File: config.mk
export PLATFORM = ihp-sg13g2
export DESIGN_NAME = key_game_ctrl
export DESIGN_NICKNAME = d
export VERILOG_FILES = /design/src/rtl/key_game_pkg.sv /design/src/rtl/btn_debounce.sv /design/src/rtl/key_game_ctrl.sv
export SDC_FILE = /design/constraint.sdc
export NUM_CORES = 1
export LEC_CHECK = 0
export BUFFER_PORTS_ARGS = -buffer_cell sg13g2_buf_2
export CAP_MARGIN = 15
export CORE_MARGIN = 30
export CORE_UTILIZATION = 45
export CTS_BUF_LIST = sg13g2_buf_16
export DETAILED_ROUTE_END_ITERATION = 7
export PLACE_DENSITY = 0.66
export SYNTH_ARGS = -nofsm -noshare
export SYNTH_HDL_FRONTEND = slang
export SYNTH_SLANG_ARGS = --single-unit
export TNS_END_PERCENT = 5
File: constraint.sdc
create_clock -name clk -period 3 [get_ports clk]
set_input_delay 0.15 -clock clk [delete_from_list [all_inputs] [get_ports clk]]
set_output_delay 0.15 -clock clk [all_outputs]
set_load 0.005 [all_outputs]
File: src/rtl/key_game_pkg.sv
// Shared types for the key game controller.
//   game_state_t  : sequencer states
//   MODE_COLLECT  : checker compares against the collectable code set
//   MODE_FINAL    : checker compares against the final code
package key_game_pkg;

  typedef enum logic [2:0] {
    PLAY,
    ARM,
    EVAL,
    WIN,
    LOSE
  } game_state_t;

  localparam logic MODE_COLLECT = 1'b0;
  localparam logic MODE_FINAL   = 1'b1;

endpackage

File: src/rtl/btn_debounce.sv
// Button front end: invert, two-stage synchroniser, stability timer.
// Ports:
//   clk, reset     : clock, synchronous active-high reset
//   key_n          : raw active-low button
//   pressed_pulse  : one cycle when the debounced level goes released->pressed
module btn_debounce
  import key_game_pkg::*;
#(
  parameter int DEBOUNCE_CYCLES = 50000
) (
  input  logic clk,
  input  logic reset,
  input  logic key_n,
  output logic pressed_pulse
);

  localparam int CNT_W = (DEBOUNCE_CYCLES > 1) ? $clog2(DEBOUNCE_CYCLES) : 1;
  localparam logic [CNT_W-1:0] RELOAD = CNT_W'(DEBOUNCE_CYCLES - 1);

  logic             sync_q1;
  logic             sync_q2;
  logic             level_q;
  logic [CNT_W-1:0] cnt_q;

  // Down-counter runs only while the synchronised sample disagrees with the
  // accepted level; the DEBOUNCE_CYCLES-th consecutive disagreeing sample
  // (terminal count) flips the level. Any agreeing sample reloads it.
  always_ff @(posedge clk) begin
    if (reset) begin
      sync_q1       <= 1'b0;
      sync_q2       <= 1'b0;
      level_q       <= 1'b0;
      cnt_q         <= RELOAD;
      pressed_pulse <= 1'b0;
    end else begin
      sync_q1       <= ~key_n;
      sync_q2       <= sync_q1;
      pressed_pulse <= 1'b0;
      if (sync_q2 == level_q) begin
        cnt_q <= RELOAD;
      end else if (cnt_q == '0) begin
        level_q       <= sync_q2;
        cnt_q         <= RELOAD;
        pressed_pulse <= sync_q2;
      end else begin
        cnt_q <= cnt_q - CNT_W'(1);
      end
    end
  end

endmodule

File: src/rtl/key_game_ctrl.sv
// Sequencer for the switch-code checker: snapshots the switches on a submit
// press, waits out the checker's registered latency, then scores the result.
// Ports:
//   clk, reset                  : clock, synchronous active-high reset
//   sw                          : raw board switches
//   key_submit_n, key_start_n   : raw active-low buttons
//   chk_match, chk_final_match  : checker results (1-cycle registered)
//   chk_sw, chk_mode            : value and mode presented to the checker
//   score, lives                : accepted codes / lives remaining
//   hit_pulse, miss_pulse       : one-cycle submission outcome
//   won, lost                   : terminal levels
//
// state | meaning
// PLAY  | idle, waiting for a submit press
// ARM   | chk_sw snapshot stable, checker registering it
// EVAL  | checker result valid, score or charge a life
// WIN   | final code accepted, terminal
// LOSE  | lives exhausted, terminal
module key_game_ctrl
  import key_game_pkg::*;
#(
  parameter int SW_W            = 10,
  parameter int CODES_NEEDED    = 3,
  parameter int LIVES           = 3,
  parameter int DEBOUNCE_CYCLES = 50000
) (
  input  logic            clk,
  input  logic            reset,
  input  logic [SW_W-1:0] sw,
  input  logic            key_submit_n,
  input  logic            key_start_n,
  input  logic            chk_match,
  input  logic            chk_final_match,
  output logic [SW_W-1:0] chk_sw,
  output logic            chk_mode,
  output logic [3:0]      score,
  output logic [2:0]      lives,
  output logic            hit_pulse,
  output logic            miss_pulse,
  output logic            won,
  output logic            lost
);

  localparam logic [3:0] SCORE_MAX  = 4'(CODES_NEEDED);
  localparam logic [2:0] LIVES_INIT = 3'(LIVES);

  logic            submit_pulse;
  logic            start_pulse;
  game_state_t     state_q;
  logic [SW_W-1:0] last_code_q;
  logic            last_valid_q;
  logic [3:0]      score_inc;
  logic [2:0]      lives_dec;
  logic            new_code;
  logic            eval_pass;

  btn_debounce #(.DEBOUNCE_CYCLES(DEBOUNCE_CYCLES)) u_db_submit (
    .clk          (clk),
    .reset        (reset),
    .key_n        (key_submit_n),
    .pressed_pulse(submit_pulse)
  );

  btn_debounce #(.DEBOUNCE_CYCLES(DEBOUNCE_CYCLES)) u_db_start (
    .clk          (clk),
    .reset        (reset),
    .key_n        (key_start_n),
    .pressed_pulse(start_pulse)
  );

  assign score_inc = (score < SCORE_MAX) ? score + 4'd1 : score;
  assign lives_dec = (lives != 3'd0) ? lives - 3'd1 : 3'd0;
  assign new_code  = !last_valid_q || (chk_sw != last_code_q);
  assign eval_pass = (chk_mode == MODE_FINAL) ? chk_final_match : chk_match;

  // Start is folded into the reset branch so it overrides any in-flight
  // evaluation; the debouncers are deliberately left running.
  always_ff @(posedge clk) begin
    if (reset || start_pulse) begin
      state_q      <= PLAY;
      chk_sw       <= '0;
      chk_mode     <= MODE_COLLECT;
      score        <= '0;
      lives        <= LIVES_INIT;
      hit_pulse    <= 1'b0;
      miss_pulse   <= 1'b0;
      won          <= 1'b0;
      lost         <= 1'b0;
      last_code_q  <= '0;
      last_valid_q <= 1'b0;
    end else begin
      hit_pulse  <= 1'b0;
      miss_pulse <= 1'b0;
      case (state_q)
        PLAY: begin
          if (submit_pulse) begin
            chk_sw  <= sw;
            state_q <= ARM;
          end
        end
        ARM: state_q <= EVAL;
        EVAL: begin
          if (eval_pass) begin
            if (chk_mode == MODE_FINAL) begin
              won       <= 1'b1;
              hit_pulse <= 1'b1;
              state_q   <= WIN;
            end else begin
              state_q <= PLAY;
              // A repeat of the last accepted code is silently ignored.
              if (new_code) begin
                score        <= score_inc;
                last_code_q  <= chk_sw;
                last_valid_q <= 1'b1;
                hit_pulse    <= 1'b1;
                if (score_inc == SCORE_MAX) chk_mode <= MODE_FINAL;
              end
            end
          end else begin
            lives      <= lives_dec;
            miss_pulse <= 1'b1;
            if (lives_dec == 3'd0) begin
              lost    <= 1'b1;
              state_q <= LOSE;
            end else begin
              state_q <= PLAY;
            end
          end
        end
        WIN, LOSE: state_q <= state_q;
        default:   state_q <= PLAY;
      endcase
    end
  end

endmodule

==> results of run 1 <==
registers in the layout, indices dropped and copies added (netlist names), 2 cells and up:
| signal | flops |
|---|---|
| u_db_start.cnt_q | 16 |
| last_code_q | 10 |
| score | 2 |
| chk_sw | 10 |
| u_db_submit.cnt_q | 16 |
| lives | 3 |
| state_q | 3 |
logic make-up (layout without fill, tap and decap cells):
group | Yosys count | count (layout) | share of synthesized area [%]
AO/OA/AOI/OAI | 64 | 64 | 9.45
other | 2 | 76 | 0.235
AND/OR/NAND/NOR | 162 | 162 | 24.0
XOR/XNOR | 20 | 20 | 4.71
buffers and inverters | 22 | 77 | 2.53
multiplexers | 1 | 1 | 0.294
flip-flops | 74 | 74 | 58.8
worst max path at each step:
stage / start / end / slack, ns / cells after the start
5_1_grt: u_db_start.cnt_q[0] / u_db_start.cnt_q[0] / 1.23 / 5
3_5_place_dp: u_db_start.cnt_q[0] / u_db_start.cnt_q[11] / 1.40 / 5
6_report: u_db_start.cnt_q[0] / u_db_start.cnt_q[11] / 1.38 / 5
2_1_floorplan: u_db_submit.cnt_q[0] / u_db_submit.cnt_q[4] / 1.85 / 6
3_3_place_gp: u_db_start.cnt_q[0] / u_db_start.cnt_q[10] / 1.47 / 5
4_1_cts: u_db_start.cnt_q[0] / u_db_start.cnt_q[11] / 1.38 / 5
report_power, final:
group          switching, uW  internal (uW)
Clock                    325            821
Sequential              1.36           1300
Combinational           21.4           8.32
Total                    347           2130
Yosys cell counts, drive strengths merged (5+ instances only):
cell type	n
nand2b	11
nor4	9
inv	8
nor3	10
buf	14
nor2	29
o21ai	25
or2	6
nand3	25
xnor2	15
a21oi	38
dfrbpq	74
nand2	41
nand4	5
nor2b	8
xor2	5
nand3b	6
cell type report:
cell class / count / share of cell area [%]
repair buffers: 46 / 5.10
multi-input cells: 247 / 30.4
tie cells: 76 / 7.08
flip-flops and latches: 74 / 46.5
clock inverters: 6 / 0.419
inverters: 8 / 0.559
clock buffers: 17 / 9.90
per-layer routing:
metal | global-route usage [%] | up-vias | routed length, um
Metal5 | 0 | - | 0
Metal4 | 0 | 0 | 63
Metal3 | 7.22 | 20 | 4260
Metal2 | 11.6 | 1105 | 5460
Metal1 | - | 1423 | -
per-stage QoR:
| stage | setup slack, ns | total power, uW | cell area [um2] | cells |
|---|---|---|---|---|
| floorplan | 1.85 | 1330 | 6700 | 419 |
| global placement | 1.47 | 1340 | 6990 | 451 |
| detailed placement | 1.40 | 1340 | 6990 | 451 |
| CTS | 1.38 | 2500 | 7790 | 474 |
| global route | 1.23 | 2540 | 7790 | 474 |
| finish | 1.38 | 2480 | 7790 | 474 |
cell usage in the layout, fill, tap and decap left out:
cell / count
a21oi_1: 38
a22oi_1: 1
and2_1: 2
and3_1: 3
buf_1: 11
buf_16: 17
buf_2: 35
dfrbpq_1: 74
inv_1: 14
mux2_1: 1
nand2_1: 41
nand2b_1: 11
nand3_1: 25
nand3b_1: 6
nand4_1: 5
nor2_1: 29
nor2b_1: 8
nor3_1: 10
nor4_1: 5
nor4_2: 4
o21ai_1: 25
or2_1: 5
or2_2: 1
or3_1: 3
or3_2: 1
or4_1: 3
tiehi: 74
tielo: 2
xnor2_1: 15
xor2_1: 5
==> flow_summary_export.csv, run 1 <==
group,metric,value,unit
outcome,status,"finished, violations left",
outcome,violations,"max-fanout violations",
route,final_antenna_net_count,0,
cells_and_area,fin_nets,486,
synth,synthDistinctLibCells,30,
cells_and_area,antennaDiodeCount,0,
grt,grt_pass1_wl,16400,um
cts,ctsHoldBuffers,0,
die,die_area,31300,um2
synth,synthFlopType,"dfrbpq_1",
worst_setup_path,critPathArrivalTime,1.71,ns
cells_and_area,drive_gt1_share,12.2,%
route,drtIter0Drc,135,
worst_setup_path,reg2regPathDepth,5,
worst_setup_path,path_class,"reg -> reg",
route,wl_per_cell,20.7,um
die,rows,30,
cts,cts_buffers,17,
place,dp_hpwl,7360,um
grt,grt_max_degree,17,
cells_and_area,multi_input_area,2370,um2
worst_setup_path,reg2reg_setup_slack,1.38,ns
timing,final.min_clock_period,1.62,ns
die,core,13200,um2
die,die_x,177,um
route,routed_wl,9790,um
flow_run,maxCapViolations,0,
place,io_buffer_count,35,
worst_setup_path,end_kind,"flip-flop",
worst_setup_path,path_buf_inv,0,
cells_and_area,final-seq-area,3630,um2
synth,syn_avg_cell_area,17.9,um2
pwr,power_density,318,nW/um2
cts,cts.sinks,74,
timing,maxSlewViolCount,0,
worst_setup_path,crit_fanout,8,
cts,clockBufferDepth,2,
route,drt-vias-per-instance,5.38,
grt,grt_pass1_vias,2691,
cts,cts_tree,"built",
synth,ys_top_cells_by_area,"dfrbpq_1 (59%), a21oi_1 (5.6%), nand2_1 (4.8%)",
min_path,holdCritStartpoint,"key_submit_n",
die,nWellTaps,0,
synth,syn-cell-area,6170,um2
worst_setup_path,critPathSlowestCell,"nand4_1",
route,first_pass_iters,4,
timing,max_freq,618,MHz
min_path,worstHoldEndpoint,"u_db_submit.sync_q1",
timing,fin_crit_sh,54.0,%
grt,grt_overflow_total,0,
timing,setup_viol,0,
cts,cts_root_buf,"buf_16",
cts,cts_setup_buffers,0,
synth,ys_warn_count,1,
die,fp.dieH,177,um
route,vias,2548,
min_path,whs_path_depth,2,
cells_and_area,utilization,58.9,%
timing,drv_fanout,1,
timing,tightest_slew,0.484,ns
worst_setup_path,setup.worst_path.start_class,"flip-flop",
timing,slew_headroom,80.7,%
place,gp_congestion,0.494,
worst_setup_path,crit_required,3.09,ns
cts,post_cts_resized,0,
synth,yosys.area.top_type,"dfrbpq_1",
synth,ys_ff_latch,74,
pwr,p_leak,0.381,uW
die,start_util,46.6,%
cts,clock_latency,0.21,ns
worst_setup_path,crit_chain,"nor4_2 -> nand4_1 -> nor4_2 -> nand2b_1 -> nor2_1",
timing,rsz0062_at_grt,"no",
cells_and_area,num-fill-cells,705,
cts,clk_transition_reported_paths,0.02,ns
die,ioPinCount,38,
grt,track_usage,4.59,%
synth,synth_top_cell_area_share,58.8,%
synth,yosysSeqAreaShare,58.8,%
worst_setup_path,path_common_cell,"nor4_2",
synth,synthCells,345,
route,drc_errors,0,
timing,fin_skew,0.00464,ns
timing,hold_viol_final,0,
pwr,vdd_ir_drop_max,0.00398,V
timing,fin_hold_ws,0.0547,ns
worst_setup_path,r2r-end,"u_db_start.cnt_q[11]",
worst_setup_path,rr_startpoint,"u_db_start.cnt_q[0]",
worst_setup_path,cp_top_family,"simple AND/OR/NAND/NOR gates",
min_path,hold_class,"in -> reg",
grt,antenna_found_initial,0,
cts,htree_levels,4,
cells_and_area,syn2layout_area_growth,26.4,%
timing,fin_tns_setup,0,ns
worst_setup_path,cpPeakStageDelay,0.47,ns
No activity file was read; power rests on OpenSTA's default activity.
==> run 2: changes to the inputs <==
--- a/config.mk
+++ b/config.mk
@@ -11,7 +11,7 @@
 export CORE_UTILIZATION = 45
 export CTS_BUF_LIST = sg13g2_buf_16
 export DETAILED_ROUTE_END_ITERATION = 7
-export PLACE_DENSITY = 0.66
+export PLACE_DENSITY = 0.68
 export SYNTH_ARGS = -nofsm -noshare
 export SYNTH_HDL_FRONTEND = slang
 export SYNTH_SLANG_ARGS = --single-unit
==> constraint.sdc (replaced) <==
create_clock -name clk -period 1.33 [get_ports clk]
set_input_delay 0.0665 -clock clk [delete_from_list [all_inputs] [get_ports clk]]
set_output_delay 0.0665 -clock clk [all_outputs]
set_load 0.005 [all_outputs]
==> run 2 against run 1 <==
The run still ends with max-fanout violations unresolved. Sequential share of layout area decreased by 1.3 points. Sequential power increased by 130%. Global-route usage decreased by 0.14 points. Fmax increased by 31%. Combinational power increased by 150%. First-iteration DRC count decreased by 20%. Clock power increased by 120%. Non-clock buffer count increased by 23. Critical endpoint is now u_db_submit.cnt_q[15].
==> flow_summary_export.csv, run 2 (synthesis gave the netlist of run 1 again) <==
group,metric,value,unit
cells_and_area,reg.largest.list,"u_db_start.cnt_q: 16 flops, u_db_submit.cnt_q: 16 flops",
route,wl_per_cell,20.3,um
die,fp.dieH,177,um
flow_run,maxCapViolations,0,
cts,clock_latency,0.21,ns
route,routed_wl,10100,um
die,core,13200,um2
timing,setup_viol,0,
pwr,p_leak,0.371,uW
die,die_area,31300,um2
cells_and_area,antennaDiodeCount,0,
die,start_util,46.6,%
cts,cts_tree,"built",
min_path,holdCritStartpoint,"reset",
worst_setup_path,rr_startpoint,"u_db_submit.cnt_q[3]",
cells_and_area,num-fill-cells,698,
cts,cts.sinks,74,
worst_setup_path,end_kind,"flip-flop",
cells_and_area,final-seq-area,3630,um2
cts,clockBufferDepth,2,
cts,cts_root_buf,"buf_16",
die,die_x,177,um
timing,maxSlewViolCount,0,
cells_and_area,mostFrequentLayoutCells,"dfrbpq_1 (74), tiehi (74), buf_2 (42)",
place,gp_congestion,0.501,
cts,cts_buffers,17,
grt,track_usage,4.45,%
place,pre_cts_ws,-0.00915,ns
pwr,power_density,698,nW/um2
cells_and_area,multi_input_area,2380,um2
die,ioPinCount,38,
cells_and_area,fin_area,8010,um2
cells_and_area,fin_nets,509,
place,placed_area,7100,um2
timing,max_freq,810,MHz
worst_setup_path,crit_fanout,4,
min_path,hold_class,"in -> reg",
place,io_buffer_count,35,
grt,antenna_found_initial,0,
worst_setup_path,path_class,"reg -> reg",
cells_and_area,final-instance-count-excl-fill,497,
route,drt-vias-per-instance,5.40,
worst_setup_path,setup.worst_path.start_class,"flip-flop",
timing,rsz0062_at_grt,"no",
place,dp_hpwl,7520,um
die,nWellTaps,0,
timing,slew_headroom,86.9,%
timing,hold_viol_final,0,
cells_and_area,syn2layout_area_growth,29.9,%
pwr,vdd_ir_drop_max,0.00536,V
worst_setup_path,crit_required,1.42,ns
die,rows,30,
grt,grt_pass1_wl,16000,um
outcome,status,"finished, violations left",
worst_setup_path,critPathArrivalTime,1.32,ns
timing,fin_crit_sh,92.9,%
timing,tightest_slew,0.329,ns
timing,final.min_clock_period,1.24,ns
timing,fin_hold_ws,0.0198,ns
route,first_pass_iters,4,
cts,htree_levels,4,
worst_setup_path,crit_start,"u_db_submit.cnt_q[3]",
grt,grt_pass1_vias,2681,
route,final_antenna_net_count,0,
outcome,violations,"max-fanout violations",
route,vias,2684,
timing,setup_ws,0.0950,ns
route,drtIter0Drc,108,
grt,grt_max_degree,17,
cts,clk_transition_reported_paths,0.02,ns
route,drc_errors,0,
grt,grt_overflow_total,0,
cells_and_area,drive_gt1_share,13.7,%
timing,drv_fanout,1,
timing,fin_skew,0.00477,ns
place,dp.cells,465,
[run 2: cell types whose count changed in the layout (fill, tap and decap cells not counted)]
cell | before | now
buf_1 | 11 | 24
buf_2 | 35 | 42
buf_4 | 0 | 1
dlygate4sd3_1 | 0 | 2
nor2_1 | 29 | 28
nor2_2 | 0 | 1
nor4_1 | 5 | 4
nor4_2 | 4 | 5
[run 2: critical path, stage by stage (launching register included)]
cell,delay (ns)
dfrbpq_1,0.19
nor4_2,0.20
nand4_1,0.16
buf_2,0.13
buf_1,0.07
nor4_1,0.15
nor2b_1,0.06
or3_2,0.16
[run 2: final timing paths]
check	endpoint	slack (ns)	depth (start not counted)
min reg2reg	u_db_submit.sync_q2	0.26	1
min	u_db_submit.level_q	0.02	2
max	u_db_submit.cnt_q[15]	0.09	7
max reg2reg	u_db_submit.cnt_q[15]	0.09	7
[run 2: final cells by class]
class | instances | area share (%)
Clock buffer | 17 | 9.63
Clock inverter | 6 | 0.408
Inverter | 8 | 0.544
Multi-Input combinational cell | 247 | 29.8
Sequential cell | 74 | 45.3
Tie cell | 76 | 6.89
Timing Repair Buffer | 69 | 7.52
[run 2: per-layer routing]
| layer | vias up | share of wire [%] | track usage, % | routed length [um] |
|---|---|---|---|---|
| Metal5 | - | 0.049 | 0 | 5 |
| Metal4 | 2 | 2.5 | 0 | 252 |
| Metal3 | 51 | 42 | 6.98 | 4240 |
| Metal2 | 1158 | 55 | 11.3 | 5610 |
| Metal1 | 1473 | - | - | - |
[run 2: repair_timing]
action | 4_1_cts | 5_1_grt
gates resized for setup | 0 | 3
endpoints found under the hold margin | 2 | 0
cloned | 0 | 0
pin swaps | 1 | 3
setup endpoints to repair | 14 | 29
setup buffers | 2 | 5
hold buffers | 2 | 0
[run 2: power breakdown]
part           internal, uW  switching [uW]
registers              2940            2.60
logic                  23.0            50.7
clock network          1850             725
total                  4810             778
[run 2: metrics by stage]
stage | utilization, % | total power, uW | setup TNS (ns)
5_1_grt | 60.6 | 5720 | 0
3_3_place_gp | 53.7 | 3030 | 0
4_1_cts | 60.1 | 5630 | 0
3_5_place_dp | 53.7 | 3030 | -0.0237
2_1_floorplan | - | 3000 | 0
6_report | 60.6 | 5590 | 0
==> run 3: changes to the inputs <==
--- a/config.mk
+++ b/config.mk
@@ -11,7 +11,7 @@
 export CORE_UTILIZATION = 45
 export CTS_BUF_LIST = sg13g2_buf_16
 export DETAILED_ROUTE_END_ITERATION = 7
-export PLACE_DENSITY = 0.68
+export PLACE_DENSITY = 0.66
 export SYNTH_ARGS = -nofsm -noshare
 export SYNTH_HDL_FRONTEND = slang
 export SYNTH_SLANG_ARGS = --single-unit
==> constraint.sdc (replaced) <==
create_clock -name clk -period 1.49 [get_ports clk]
set_input_delay 0.0745 -clock clk [delete_from_list [all_inputs] [get_ports clk]]
set_output_delay 0.0745 -clock clk [all_outputs]
set_load 0.005 [all_outputs]
==> run 3 against run 2 <==
The run still ends with max-fanout violations unresolved. Global-route usage grew 0.088 points. Clock skew decreased by 0.0016 ns. Cell count fell by 2.6%. Worst hold slack improved by 0.016 ns. First-iteration DRC count decreased by 12%. Wire length down 4.1%. Count of clock-buffer cells in the layout unchanged. Non-clock buffer count decreased by 13. Highest routed layer is now Metal4.
==> flow_summary_export.csv, run 3 (synthesis gave the netlist of run 1 again) <==
group,metric,value,unit
cells_and_area,utilization,59.6,%
cells_and_area,fin_nets,496,
route,wl_per_cell,20.0,um
worst_setup_path,crit_start,"u_db_submit.cnt_q[6]",
pwr,p_sw,702,uW
die,die_area,31300,um2
worst_setup_path,crit_fanout,6,
die,die_x,177,um
pwr,intPower,4300,uW
place,io_buffer_count,35,
cts,clk_transition_reported_paths,0.02,ns
cts,cts_tree,"built",
die,nWellTaps,0,
route,drt-vias-per-instance,5.32,
timing,max_freq,775,MHz
route,vias,2573,
cts,htree_levels,4,
outcome,status,"finished, violations left",
timing,fin_crit_sh,86.6,%
worst_setup_path,crit_required,1.58,ns
place,gp_congestion,0.491,
grt,antenna_found_initial,0,
grt,track_usage,4.53,%
cts,cts_buffers,17,
worst_setup_path,end_kind,"flip-flop",
cts,cts.sinks,74,
grt,grt_max_degree,17,
die,rows,30,
outcome,violations,"max-fanout violations",
cts,post_cts_resized,0,
route,routed_wl,9690,um
worst_setup_path,reg2regPathDepth,5,
die,core,13200,um2
min_path,hold_class,"in -> reg",
min_path,holdCritStartpoint,"sw[9]",
timing,slew_headroom,86.2,%
pwr,pwr-share-clk,46.2,%
cells_and_area,reg.largest.list,"u_db_start.cnt_q: 16 flops, u_db_submit.cnt_q: 16 flops",
route,drc_errors,0,
timing,setup_viol,0,
worst_setup_path,path_class,"reg -> reg",
cts,cts_setup_buffers,0,
die,start_util,46.6,%
cells_and_area,mostFrequentLayoutCells,"dfrbpq_1 (74), tiehi (74), nand2_1 (41)",
pwr,p_seq_share,52.5,%
flow_run,maxCapViolations,0,
timing,drv_fanout,1,
die,fp.dieH,177,um
timing,fin_tns_setup,0,ns
pwr,vdd_ir_drop_max,0.0188,V
route,drtIter0Drc,95,
pwr,p_comb_share,1.3,%
cells_and_area,drive_gt1_share,12.2,%
place,dp_hpwl,7450,um
cts,clockBufferDepth,2,
timing,fin_skew,0.00320,ns
cells_and_area,fin_area,7880,um2
die,ioPinCount,38,
timing,final.min_clock_period,1.29,ns
grt,grt_pass1_wl,16100,um
cts,clock_latency,0.21,ns
pwr,p_leak,0.380,uW
worst_setup_path,critPathArrivalTime,1.38,ns
timing,maxSlewViolCount,0,
worst_setup_path,setup.worst_path.start_class,"flip-flop",
route,first_pass_iters,4,
cells_and_area,syn2layout_area_growth,27.9,%
pwr,swShare,14.1,%
grt,grt_overflow_total,0,
pwr,power_density,634,nW/um2
worst_setup_path,rr_startpoint,"u_db_submit.cnt_q[6]",
min_path,whs_path_depth,3,
cells_and_area,antennaDiodeCount,0,
grt,grt_pass1_vias,2719,
route,final_antenna_net_count,0,
timing,hold_viol_final,0,
place,placed_area,7050,um2
timing,rsz0062_at_grt,"no",
cts,cts_root_buf,"buf_16",
timing,tightest_slew,0.347,ns
run 3: changes by cell type in the layout (fill, tap and decap cells not counted), sizes merged:
cell | before | now
buf | 84 | 71
run 3: metal layers:
layer | vias to the layer above | GRT usage (%) | wire length (um)
Metal1 | 1439 | - | -
Metal2 | 1108 | 11.8 | 5500
Metal3 | 26 | 6.90 | 4100
Metal4 | 0 | 0 | 95
Metal5 | - | 0 | 0
run 3: through the flow:
stage / cells / hold slack, ns / total power, uW / setup WS [ns]
2_1_floorplan: 419 / 0.127 / 2680 / 0.343
5_1_grt: 484 / 0.0145 / 5120 / 0.0403
4_1_cts: 484 / 0.00842 / 5030 / 0.199
3_5_place_dp: 459 / 0.188 / 2700 / 0.224
6_report: 484 / 0.0362 / 5000 / 0.199
3_3_place_gp: 459 / 0.186 / 2700 / 0.246
run 3: power groups by stage:
stage | sequential [uW] | combinational [uW] | clock (uW)
floorplan | 2640 | 37.7 | 0
global placement | 2640 | 56.9 | 0
detailed placement | 2640 | 57.8 | 0
CTS | 2620 | 61.1 | 2340
global route | 2620 | 73.3 | 2420
finish | 2620 | 63.1 | 2310
run 3: worst paths after layout:
path	endpoint	slack, ns
max reg2reg	u_db_submit.cnt_q[3]	0.20
min	chk_sw[9]	0.04
min reg2reg	u_db_submit.sync_q2	0.25
max	u_db_submit.cnt_q[3]	0.20
run 3: final cells by class:
type                    instances  area, um2
inverters                       8       43.5
flip-flops and latches         74       3630
repair buffers                 56        490
clock buffers                  17        771
tie cells                      76        552
clock inverters                 6       32.7
multi-input cells             247       2370
fillers                       692       5340
run 3: repair_timing:
item / in CTS / in global routing
setup endpoints to repair: 0 / 0
endpoints found under the hold margin: 2 / 0
hold buffers: 2 / 0
run 3: critical path, stage by stage, from the launching register on:
cell      delay [ns]
dfrbpq_1        0.20
nor4_1          0.22
nand4_1         0.23
nor4_2          0.27
nor2_1          0.18
nand3_1         0.07
